===== src/rtl/load_store_unit_32.sv =====
// MEM-stage load/store initiator: one request per valid/ready handshake, holds memory strobes for MEM_LATENCY cycles.
// Optional macro LSU_ALIGN_CHECK_EN turns misaligned requests into faulted responses.
module load_store_unit_32 #(
    parameter int ADDR_WIDTH  = 32,
    parameter int DATA_WIDTH  = 32,
    parameter int MEM_LATENCY = 1
) (
    input  logic                  clk,
    input  logic                  reset,
    input  logic                  req_valid,
    output logic                  req_ready,
    input  logic                  req_write,
    input  logic [ADDR_WIDTH-1:0] req_addr,
    input  logic [DATA_WIDTH-1:0] req_wdata,
    output logic                  resp_valid,
    output logic [DATA_WIDTH-1:0] resp_rdata,
    output logic                  resp_fault,
    output logic                  stall,
    output logic                  mem_enable,
    output logic                  mem_read,
    output logic                  mem_write,
    output logic [ADDR_WIDTH-1:0] mem_addr,
    output logic [DATA_WIDTH-1:0] mem_write_data,
    input  logic [DATA_WIDTH-1:0] mem_read_data
);

    typedef enum logic [1:0] {
        IDLE,
        ACCESS,
        DONE
    } state_t;

    localparam int CNT_WIDTH = 4;
    localparam logic [CNT_WIDTH-1:0] CNT_LOAD = CNT_WIDTH'(MEM_LATENCY - 1);

    state_t                 state_reg, state_next;
    logic [CNT_WIDTH-1:0]   count_reg, count_next;
    logic                   write_reg, write_next;
    logic [ADDR_WIDTH-1:0]  addr_reg, addr_next;
    logic [DATA_WIDTH-1:0]  wdata_reg, wdata_next;
    logic [DATA_WIDTH-1:0]  rdata_reg, rdata_next;
    logic                   misaligned;

`ifdef LSU_ALIGN_CHECK_EN
    logic fault_reg;

    assign misaligned = (req_addr[1:0] != 2'b00);

    // Fault flag is latched at accept and only exposed while the response is presented.
    always_ff @(posedge clk) begin
        if (reset) begin
            fault_reg <= 1'b0;
        end else if (state_reg == IDLE && req_valid) begin
            fault_reg <= misaligned;
        end
    end

    assign resp_fault = (state_reg == DONE) && fault_reg;
`else
    assign misaligned = 1'b0;
    assign resp_fault = 1'b0;
`endif

    always_ff @(posedge clk) begin
        if (reset) begin
            state_reg <= IDLE;
            count_reg <= '0;
            write_reg <= 1'b0;
            addr_reg  <= '0;
            wdata_reg <= '0;
            rdata_reg <= '0;
        end else begin
            state_reg <= state_next;
            count_reg <= count_next;
            write_reg <= write_next;
            addr_reg  <= addr_next;
            wdata_reg <= wdata_next;
            rdata_reg <= rdata_next;
        end
    end

    always_comb begin
        state_next = state_reg;
        count_next = count_reg;
        write_next = write_reg;
        addr_next  = addr_reg;
        wdata_next = wdata_reg;
        rdata_next = rdata_reg;
        case (state_reg)
            IDLE: begin
                if (req_valid) begin
                    write_next = req_write;
                    addr_next  = req_addr >> 2;
                    wdata_next = req_wdata;
                    count_next = CNT_LOAD;
                    if (misaligned) begin
                        rdata_next = '0;
                        state_next = DONE;
                    end else begin
                        state_next = ACCESS;
                    end
                end
            end
            ACCESS: begin
                if (count_reg == '0) begin
                    rdata_next = write_reg ? '0 : mem_read_data;
                    state_next = DONE;
                end else begin
                    count_next = count_reg - 1'b1;
                end
            end
            DONE: begin
                state_next = IDLE;
            end
            default: begin
                state_next = IDLE;
            end
        endcase
    end

    // Strobes decode straight from the state register, so they cannot glitch in IDLE or DONE.
    assign req_ready      = (state_reg == IDLE) && !reset;
    assign stall          = (state_reg != IDLE);
    assign resp_valid     = (state_reg == DONE);
    assign resp_rdata     = rdata_reg;
    assign mem_enable     = (state_reg == ACCESS);
    assign mem_read       = (state_reg == ACCESS) && !write_reg;
    assign mem_write      = (state_reg == ACCESS) && write_reg;
    assign mem_addr       = addr_reg;
    assign mem_write_data = wdata_reg;

endmodule


===== config.mk =====
export PLATFORM = asap7
export DESIGN_NAME = load_store_unit_32
export DESIGN_NICKNAME = d
export VERILOG_FILES = /design/src/rtl/load_store_unit_32.sv
export SDC_FILE = /design/constraint.sdc
export NUM_CORES = 1
export LEC_CHECK = 0
export ABC_AREA = 0
export BUFFER_PORTS_ARGS = -buffer_cell BUFx3_ASAP7_75t_R
export CAP_MARGIN = 15
export CORE_MARGIN = 2.5
export CORE_UTILIZATION = 51
export CORNER = TC
export DETAILED_ROUTE_END_ITERATION = 12
export PLACE_DENSITY_LB_ADDON = 0.15
export SYNTH_ARGS = -nofsm -noshare
export SYNTH_HDL_FRONTEND = slang
export SYNTH_SLANG_ARGS = --single-unit

===== constraint.sdc =====
# times in ps, capacitances in fF
create_clock -name clk -period 240 [get_ports clk]
set_clock_uncertainty 5 [all_clocks]
set_input_delay 12 -clock clk [delete_from_list [all_inputs] [get_ports clk]]
set_output_delay 12 -clock clk [all_outputs]
set_load 1 [all_outputs]

* Word-level counts from Yosys, hierarchy flattened *
Index checks and enable logic that the tools add are counted.

word-level totals
  word-level logic and storage cells = 32
  input bits = 100
  flip-flop bits (word level) = 101

operators by class
  muxes and demuxes = 7
  $add $sub $neg = 1
  equal/unequal tests = 5
  reduce and logical (&&, ||, !) cells = 13

operator list
  operator                                               count
  two-way mux 32 bit                                     1
  two-way mux 4 bit                                      2
  case mux 4 bit (2 select lines)                        1
  AND reduction 2 bit                                    3
  zero test 4 bit                                        1
  two-way mux 2 bit                                      2
  inequality test 2 bit, second input constant           2
  case mux 2 bit (2 select lines)                        1
  nonzero test 2 bit                                     2
  subtractor 4 x 1 -> 4 bit, second input constant       1
  logical AND 1 bit                                      3
  AND reduction 3 bit                                    1
  equality test 2 x 1 -> 1 bit, second input constant    1
  equality test 2 bit, second input constant             1
  zero test 1 bit                                        2
  zero test 2 bit                                        1
  inequality test 2 x 1 -> 1 bit, second input constant  1

* Depth between registers and ports, before layout *
Gate-level depths: netlist of the first run.

  depth in word-level cells = 3
  mapped depth = 6

* Worst setup path after synthesis of the first run *
No wires, ideal clock.

  path type = register to register
  start = register count_reg[0]
  end = register count_reg[2]
  path slack = 17.3 ps
  setup time = 20.3 ps
  period minus slack after synthesis = 222.7 ps
  cell stages (with the launch flop) = 5
  arrival time = 197.5 ps
  path buffers = 1
  cells stage by stage = DFFHQNx1 > AND4x1 > BUFx4f > OA31x2 > AO221x2

on the way
  cells in the longest elaborated chain, start to end = 3
  elaborated cells between the ends (all ways) = 6

ends and longest elaborated chain
  element                                                                        line      text
  start, declared                                                                37        logic [CNT_WIDTH-1:0] count_reg, count_next;
  start signal, assigned                                                         74        count_reg <= count_next;
  subtractor 4 x 1 -> 4 bit / zero test 4 bit (equally long branches)            109, 105
  two-way mux 4 bit / inequality test 2 bit (equally long branches)              --
  case mux 4 bit (2 select lines) / AND reduction 3 bit (equally long branches)  --

Several ways; a longest one is shown, not always the timed one. The select of a mux whose other input is x is not followed.
A chain may end at the register's enable or synchronous reset.

* Worst setup path in the final report of the first run *
  start = register state_reg[1]
  end = register addr_reg[16] (netlist: mem_addr[16])

on the way
  cells in the longest elaborated chain, start to end = 2

ends and longest elaborated chain
  element                               line  text
  start, declared                       36    state_t state_reg, state_next;
  start signal, assigned                73    state_reg <= state_next;
  zero test 2 bit                       89    case (state_reg)
  AND reduction 2 bit (no source line)  --
  end signal, assigned                  76    addr_reg <= addr_next;
  end, declared                         39    logic [ADDR_WIDTH-1:0] addr_reg, addr_next;

Every way passes these cells.

==> results of run 1 <==
==> critical path, delay by kind of cell (launching register included) <==
kind | cells | cell delay, ps
buf+inv | 3 | 84
flops | 1 | 82
simple gates | 2 | 37
compound gates | 1 | 36
==> area by class of cell <==
cell class                 count  area (um^2)
sequential                   101         29.5
fill                         476         18.0
inverter                     101         4.49
clock inverter                 2        0.175
timing repair buffer         504         45.2
multi-input combinational    283         35.7
clock buffer                  14         2.23
tie                            3        0.131
tap                           86         2.51
==> worst max path at each step <==
stage                              start                     endpoint  slack [ps]  depth (start not counted)
6_report       state_reg[1]$_SDFFE_PP0P_    mem_addr[16]$_SDFFE_PP0P_         -13                          6
2_1_floorplan  count_reg[0]$_SDFFE_PP0P_    count_reg[2]$_SDFFE_PP0P_          17                          4
3_5_place_dp   count_reg[2]$_SDFFE_PP0P_  resp_rdata[15]$_SDFFE_PP0P_          19                          4
5_1_grt        state_reg[1]$_SDFFE_PP0P_                   resp_valid         -17                          5
4_1_cts        state_reg[1]$_SDFFE_PP0P_                    req_ready          -6                          4
3_3_place_gp   state_reg[0]$_SDFFE_PP0P_    count_reg[2]$_SDFFE_PP0P_          20                          4
==> power groups by stage <==
stage	registers (mW)	logic, mW	clock network, mW
floorplan	0.596	0.211	0
global placement	0.599	0.316	0
detailed placement	0.600	0.319	0
CTS	0.580	0.378	0.364
global route	0.588	0.492	0.375
finish	0.586	0.475	0.363
==> kinds of logic after synthesis <==
kind of cell           after synthesis  share of synthesized area
AO/OA/AOI/OAI                      131                      0.263
flip-flops                         101                      0.404
AND/OR/NAND/NOR                    152                      0.200
buffers and inverters              159                      0.131
other                                1                   0.000600
==> cell usage in the layout, fill, tap and decap left out, types with 3 or more instances in the layout <==
cell,count
AND3x1_ASAP7_75t_R,3
BUFx4f_ASAP7_75t_R,5
NOR2x1_ASAP7_75t_R,6
NAND2x2_ASAP7_75t_R,32
AO31x2_ASAP7_75t_R,32
BUFx6f_ASAP7_75t_R,18
DFFHQNx1_ASAP7_75t_R,98
OA211x2_ASAP7_75t_R,63
INVx1_ASAP7_75t_R,99
BUFx4_ASAP7_75t_R,10
OR5x1_ASAP7_75t_R,32
AND4x1_ASAP7_75t_R,5
AOI21x1_ASAP7_75t_R,32
BUFx24_ASAP7_75t_R,3
BUFx2_ASAP7_75t_R,251
BUFx16f_ASAP7_75t_R,6
DFFHQNx2_ASAP7_75t_R,3
NAND2x1_ASAP7_75t_R,67
TIELOx1_ASAP7_75t_R,3
BUFx12f_ASAP7_75t_R,9
BUFx3_ASAP7_75t_R,212
==> metal layers <==
layer | track usage | up-vias | wire [um]
M7 | 0 | - | 0
M4 | 0.0663 | 133 | 411
M6 | 0 | 0 | 0
M2 | 0.160 | 3724 | 752
M5 | 0.0377 | 0 | 162
M1 | - | 2738 | -
M3 | 0.175 | 665 | 1320
==> Yosys cell counts (all sizes together), types with 2 or more instances <==
cell type / instances
INV: 101
AND3: 3
NOR2: 6
AO221: 2
AND2: 4
OR5: 32
OA211: 63
NAND2: 99
AO31: 32
DFFHQN: 101
AND4: 5
BUF: 58
AOI21: 32
==> stage by stage <==
stage	power [mW]	cell area (um^2)	utilization
2_1_floorplan	0.807	73.0	-
3_3_place_gp	0.915	90.4	0.655
3_5_place_dp	0.919	90.4	0.655
4_1_cts	1.32	107	0.773
5_1_grt	1.46	120	0.870
6_report	1.42	120	0.870
==> timing repair <==
action,4_1_cts,5_1_grt
pin swaps,1,5
setup buffers,10,9
gates cloned,2,16
setup endpoints to repair,6,70
resized for setup,16,64
hold buffers,166,85
hold endpoints to repair,96,92
==> impl_table.tex, run 1 <==
\begin{tabular}{lr}
\hline
Metric & Value \\
\hline
\multicolumn{2}{l}{\textbf{CTS}} \\
Number of H-tree branching levels & 3 \\
Insertion delay to the later sink of the worst-skew pair & 67 ps \\
Clock Root Buffer & BUFx4\_ASAP7\_75t\_R \\
Clock tree buffer depth & 2 \\
TritonCTS clock tree & done \\
Total clock buffers created by CTS & 9 \\
Register clock-pin slew on the reported worst setup and hold paths & 30 ps \\
TritonCTS sink count & 101 \\
\multicolumn{2}{l}{\textbf{Setup path}} \\
Capture point of the worst reg-to-reg path & mem\_addr[16]\$\_SDFFE\_PP0P\_ \\
Setup Crit Path Kind & reg2reg \\
Critical path's most frequent cell & BUFx6f\_ASAP7\_75t\_R \\
FF-to-FF path depth & 6 \\
Maximum single-stage delay on the critical path & 82 ps \\
Chain of cells forming the critical path & BUFx6f -> NAND3x2 -> BUFx6f -> BUFx16f -> NAND2x2 -> OA211x2 \\
Maximum net fanout on the critical path & 7 \\
Critical path endpoint category & flip-flop \\
Worst reg2reg startpoint & state\_reg[1]\$\_SDFFE\_PP0P\_ \\
Worst R2R Setup Slack & -13 ps \\
Data required time of the worst path & 300 ps \\
Cell with the largest stage delay on the worst path & DFFHQNx2\_ASAP7\_75t\_R \\
Worst Setup Start Kind & flip-flop \\
WP data arrival & 313 ps \\
\multicolumn{2}{l}{\textbf{Drt}} \\
Post-route DRC & 0 \\
Detail Route Antenna Nets & 0 \\
Detailed-route vias per instance & 6.64 \\
Total via count after detailed routing & 7260 \\
First-iteration detailed-routing DRC count & 146 \\
DRT Wirelength & 2.64 mm \\
First-pass detailed-route iteration total & 4 \\
Post-DR wirelength/cell & 2.42 um \\
\multicolumn{2}{l}{\textbf{Power and ir drop}} \\
Proportion of power drawn by the clock network & 0.255 \\
Peak ir drop on the vdd network & 6.01 mV \\
Power density of the placed cells & 11900 nW/um\^{}2 \\
Switching share of total power & 0.291 \\
Part of the power in registers & 0.412 \\
Combinational share of power & 0.334 \\
Static leakage & 118 nW \\
Psw & 0.414 mW \\
Cell internal pwr & 1.01 mW \\
\multicolumn{2}{l}{\textbf{Global routing}} \\
Number of global-route vias before repair & 6248 \\
Grt ovf & 0 \\
Global-route wire length before repair & 3.25 mm \\
Pin count of the biggest net entering global routing & 74 \\
GRT Overall Usage & 0.0893 \\
\multicolumn{2}{l}{\textbf{Timing}} \\
Least-Margin Pin Slew & 116 ps \\
Period utilisation layout & 1.05 \\
RSZ-0062 raised after global routing & yes \\
Final Hold Violating Endpoints & 0 \\
Maximum clock rate & 3.96 GHz \\
Total setup violations reported at the end of the flow & 60 \\
Minimum setup slack in the final design & -12.7 ps \\
Worst max-slew margin expressed relative to the limit & 0.639 \\
Setup TNS & -310 ps \\
Post-Route Hold Slack & 1.18 ps \\
Final worst path period need & 253 ps \\
Number of pins exceeding their max-slew limit in the final report & 0 \\
\multicolumn{2}{l}{\textbf{Final layout}} \\
Fraction of layout instances using a drive strength above 1 & 0.655 \\
Area growth from synthesis to final layout & 64.6\% \\
Ant diodes & 0 \\
Post-layout nets & 1103 \\
Post-Layout Cell Count & 1094 \\
\multicolumn{2}{l}{\textbf{Placement}} \\
Number of buffer cells added on primary ports & 197 \\
HPWL Detailed & 1.45 mm \\
Final RePlAce weighted congestion & 0.537 \\
Minimum setup slack after placement & 19.2 ps \\
Placed insts & 791 \\
\multicolumn{2}{l}{\textbf{Synthesis}} \\
Share of the yosys chip area belonging to registers & 0.404 \\
Leading post-synthesis cells by cell area & DFFHQNx1\_ASAP7\_75t\_R (40\%), NAND2x1\_ASAP7\_75t\_R (12\%), AO31x2\_ASAP7\_75t\_R (10\%) \\
Dominant cell type by area after synthesis & DFFHQNx1\_ASAP7\_75t\_R \\
Primary FF master, synth & DFFHQNx1\_ASAP7\_75t\_R \\
Number of storage elements in the synthesis netlist & 101 \\
Post-synthesis cell count & 544 \\
Count of distinct cell types in the synthesized netlist & 24 \\
Synth Cell Area & 72.9 um\^{}2 \\
Mean Syn Cell Area & 0.134 um\^{}2 \\
Yosys warnings & 1 \\
Async set-or-reset flop fraction in the synthesized netlist & 0 \\
Fraction of synthesized cell area taken by the top area cell type & 0.404 \\
\multicolumn{2}{l}{\textbf{Die}} \\
\# rows & 43 \\
Initial Util & 0.528 \\
Boundary pin count & 203 \\
Core ar. & 138 um\^{}2 \\
Die width & 17.0 um \\
Die area & 287 um\^{}2 \\
Height of the chip & 17.0 um \\
\multicolumn{2}{l}{\textbf{Worst hold path}} \\
Origin of the worst min-delay path & reset \\
Hold depth & 4 \\
End of the worst hold path & resp\_rdata[1]\$\_SDFFE\_PP0P\_ \\
Hold WC Path Type & in2reg \\
\multicolumn{2}{l}{\textbf{Run status}} \\
Status & finished, violations left \\
Failing checks & negative setup slack \\
\multicolumn{2}{l}{\textbf{Flow run}} \\
Max-cap check violation count & 0 \\
\hline
\end{tabular}
(Power assumes the default switching activity.)
==> run 2, diff against run 1 <==
- MAX_ROUTING_LAYER: not set -> M5
==> impl_table.tex, run 2 (synthesis gave the netlist of run 1 again) <==
\begin{tabular}{lr}
\hline
Metric & Value \\
\hline
\multicolumn{2}{l}{\textbf{Drt}} \\
Detail Route Antenna Nets & 0 (unchanged) \\
First-pass detailed-route iteration total & 4 (unchanged) \\
DRT Wirelength & 2.41 mm (-9.0\%) \\
Detailed-route vias per instance & 6.43 (-3.2\%) \\
Post-DR wirelength/cell & 2.22 um (-8.0\%) \\
Post-route DRC & 0 (unchanged) \\
First-iteration detailed-routing DRC count & 160 (+9.6\%) \\
Total via count after detailed routing & 6953 (-4.2\%) \\
\multicolumn{2}{l}{\textbf{Timing}} \\
Final worst path period need & 250 ps (-2.74 ps) \\
Maximum clock rate & 4.00 GHz (+1.1\%) \\
Least-Margin Pin Slew & 112 ps (-4.04 ps) \\
Final Hold Violating Endpoints & 0 (unchanged) \\
RSZ-0062 raised after global routing & yes \\
Period utilisation layout & 1.04 (-0.0114) \\
Worst max-slew margin expressed relative to the limit & 0.652 (+0.0126) \\
Post-Route Hold Slack & 2.41 ps (+1.24 ps) \\
Minimum setup slack in the final design & -9.94 ps (+2.74 ps) \\
Total setup violations reported at the end of the flow & 50 (-17\%) \\
Number of pins exceeding their max-slew limit in the final report & 0 (unchanged) \\
\multicolumn{2}{l}{\textbf{Placement}} \\
Final RePlAce weighted congestion & 0.568 (+5.8\%) \\
Number of buffer cells added on primary ports & 197 (unchanged) \\
HPWL Detailed & 1.42 mm (-1.7\%) \\
Minimum setup slack after placement & 16.5 ps (-2.72 ps) \\
\multicolumn{2}{l}{\textbf{Die}} \\
Die width & 17.0 um (unchanged) \\
Boundary pin count & 203 (unchanged) \\
Initial Util & 0.528 (unchanged) \\
Core ar. & 138 um\^{}2 (unchanged) \\
\# rows & 43 (unchanged) \\
Height of the chip & 17.0 um (unchanged) \\
Die area & 287 um\^{}2 (unchanged) \\
\multicolumn{2}{l}{\textbf{CTS}} \\
TritonCTS clock tree & done \\
Register clock-pin slew on the reported worst setup and hold paths & 31 ps (about the same) \\
TritonCTS sink count & 101 (unchanged) \\
Insertion delay to the later sink of the worst-skew pair & 66 ps (about the same) \\
Clock Root Buffer & BUFx4\_ASAP7\_75t\_R \\
Total clock buffers created by CTS & 9 (unchanged) \\
Number of H-tree branching levels & 3 (unchanged) \\
Clock tree buffer depth & 2 (unchanged) \\
\multicolumn{2}{l}{\textbf{Setup path}} \\
WP data arrival & 310 ps (-3 ps) \\
Worst Setup Start Kind & flip-flop \\
Setup Crit Path Kind & reg2reg \\
Critical path endpoint category & flip-flop \\
Maximum net fanout on the critical path & 37 (+30) \\
Data required time of the worst path & 300 ps (about the same) \\
\multicolumn{2}{l}{\textbf{Final layout}} \\
Fraction of layout instances using a drive strength above 1 & 0.621 (-0.0333) \\
Area growth from synthesis to final layout & 56.3\% \\
Most frequent standard cell in the layout excluding fill and tap cells & BUFx2\_ASAP7\_75t\_R \\
Ant diodes & 0 (unchanged) \\
End-of-flow core utilization & 0.826 (-0.0437) \\
Most used cells in the layout excluding fill and tap cells & BUFx2\_ASAP7\_75t\_R (252), BUFx3\_ASAP7\_75t\_R (220), DFFHQNx1\_ASAP7\_75t\_R (99), INVx1\_ASAP7\_75t\_R (98), NAND2x1\_ASAP7\_75t\_R (96) \\
Post-layout nets & 1091 (-1.1\%) \\
Fillers & 513 (+7.8\%) \\
\multicolumn{2}{l}{\textbf{Global routing}} \\
Global-route wire length before repair & 3.18 mm (-2.2\%) \\
Grt ovf & 0 (unchanged) \\
Number of global-route vias before repair & 6203 (-0.72\%) \\
GRT Overall Usage & 0.113 (+0.0236) \\
Pin count of the biggest net entering global routing & 74 (unchanged) \\
\multicolumn{2}{l}{\textbf{Power and ir drop}} \\
Cell internal pwr & 0.889 mW (-12\%) \\
Static leakage & 108 nW (-7.7\%) \\
Peak ir drop on the vdd network & 5.51 mV (-8.2\%) \\
Switching share of total power & 0.301 (+0.00986) \\
Combinational share of power & 0.335 (about the same) \\
Part of the power in registers & 0.457 (+0.045) \\
Proportion of power drawn by the clock network & 0.209 (-0.046) \\
Power density of the placed cells & 11200 nW/um\^{}2 (-6.0\%) \\
Psw & 0.382 mW (-7.7\%) \\
Post-route total power & 1.27 mW (-11\%) \\
\multicolumn{2}{l}{\textbf{Worst hold path}} \\
Hold WC Path Type & in2reg \\
\multicolumn{2}{l}{\textbf{Flow run}} \\
Max-cap check violation count & 0 (unchanged) \\
\multicolumn{2}{l}{\textbf{Run status}} \\
Failing checks & negative setup slack \\
Status & finished, violations left \\
\hline
\end{tabular}
[run 2: power groups by stage]
stage | logic, mW | registers (mW) | clock network (mW)
floorplan | 0.211 | 0.596 | 0
global placement | 0.316 | 0.599 | 0
detailed placement | 0.319 | 0.600 | 0
CTS | 0.380 | 0.579 | 0.266
global route | 0.444 | 0.583 | 0.279
finish | 0.426 | 0.581 | 0.265
[run 2: cell type report]
cell class                 instances  area [um^2]  share of cell area
multi-input combinational        283         34.0               0.298
tap                               86         2.51              0.0220
inverter                         101         4.51              0.0395
sequential                       101         29.5               0.259
clock buffer                      13         1.30              0.0114
clock inverter                     3        0.262             0.00230
timing repair buffer             492         41.8               0.367
tie                                3        0.131             0.00115
[run 2: metal layers]
metal  wire length (um)  GRT usage
M2                  736      0.152
M3                 1180      0.176
M4                  344     0.0612
M5                  141     0.0345
M6                    0          -
M7                    0          -
[run 2: path summary, 6_finish.rpt]
check                                 start                              end  slack, ps  cells after the start
setup reg to reg  state_reg[1]$_SDFFE_PP0P_  mem_write_data[21]$_SDFFE_PP0P_        -10                      5
hold / removal                        reset       resp_rdata[5]$_SDFFE_PP0P_          2                      4
setup / recovery  state_reg[1]$_SDFFE_PP0P_  mem_write_data[21]$_SDFFE_PP0P_        -10                      5
hold reg to reg   count_reg[3]$_SDFFE_PP0P_        count_reg[3]$_SDFFE_PP0P_         65                      2
[run 2: what timing repair did]
action	CTS	global route
endpoints found under the hold margin	96	91
gates resized for setup	17	10
endpoints found under the setup margin	6	70
setup buffers	13	8
pin swaps	1	5
hold buffers	166	84
gates cloned	2	4
[run 2: critical path, stage by stage, from the launching register on]
cell	delay [ps]
DFFHQNx2_ASAP7_75t_R	84
BUFx6f_ASAP7_75t_R	29
NAND3x2_ASAP7_75t_R	26
BUFx24_ASAP7_75t_R	35
NAND2x1_ASAP7_75t_R	16
OA211x2_ASAP7_75t_R	38
[run 2: metrics by stage]
step	area (um^2)	setup TNS, ps	std cells
2_1_floorplan	73.0	0	546
5_1_grt	114	-719	1082
6_report	114	-295	1082
3_3_place_gp	90.4	0	791
3_5_place_dp	90.4	0	791
4_1_cts	106	-170	988
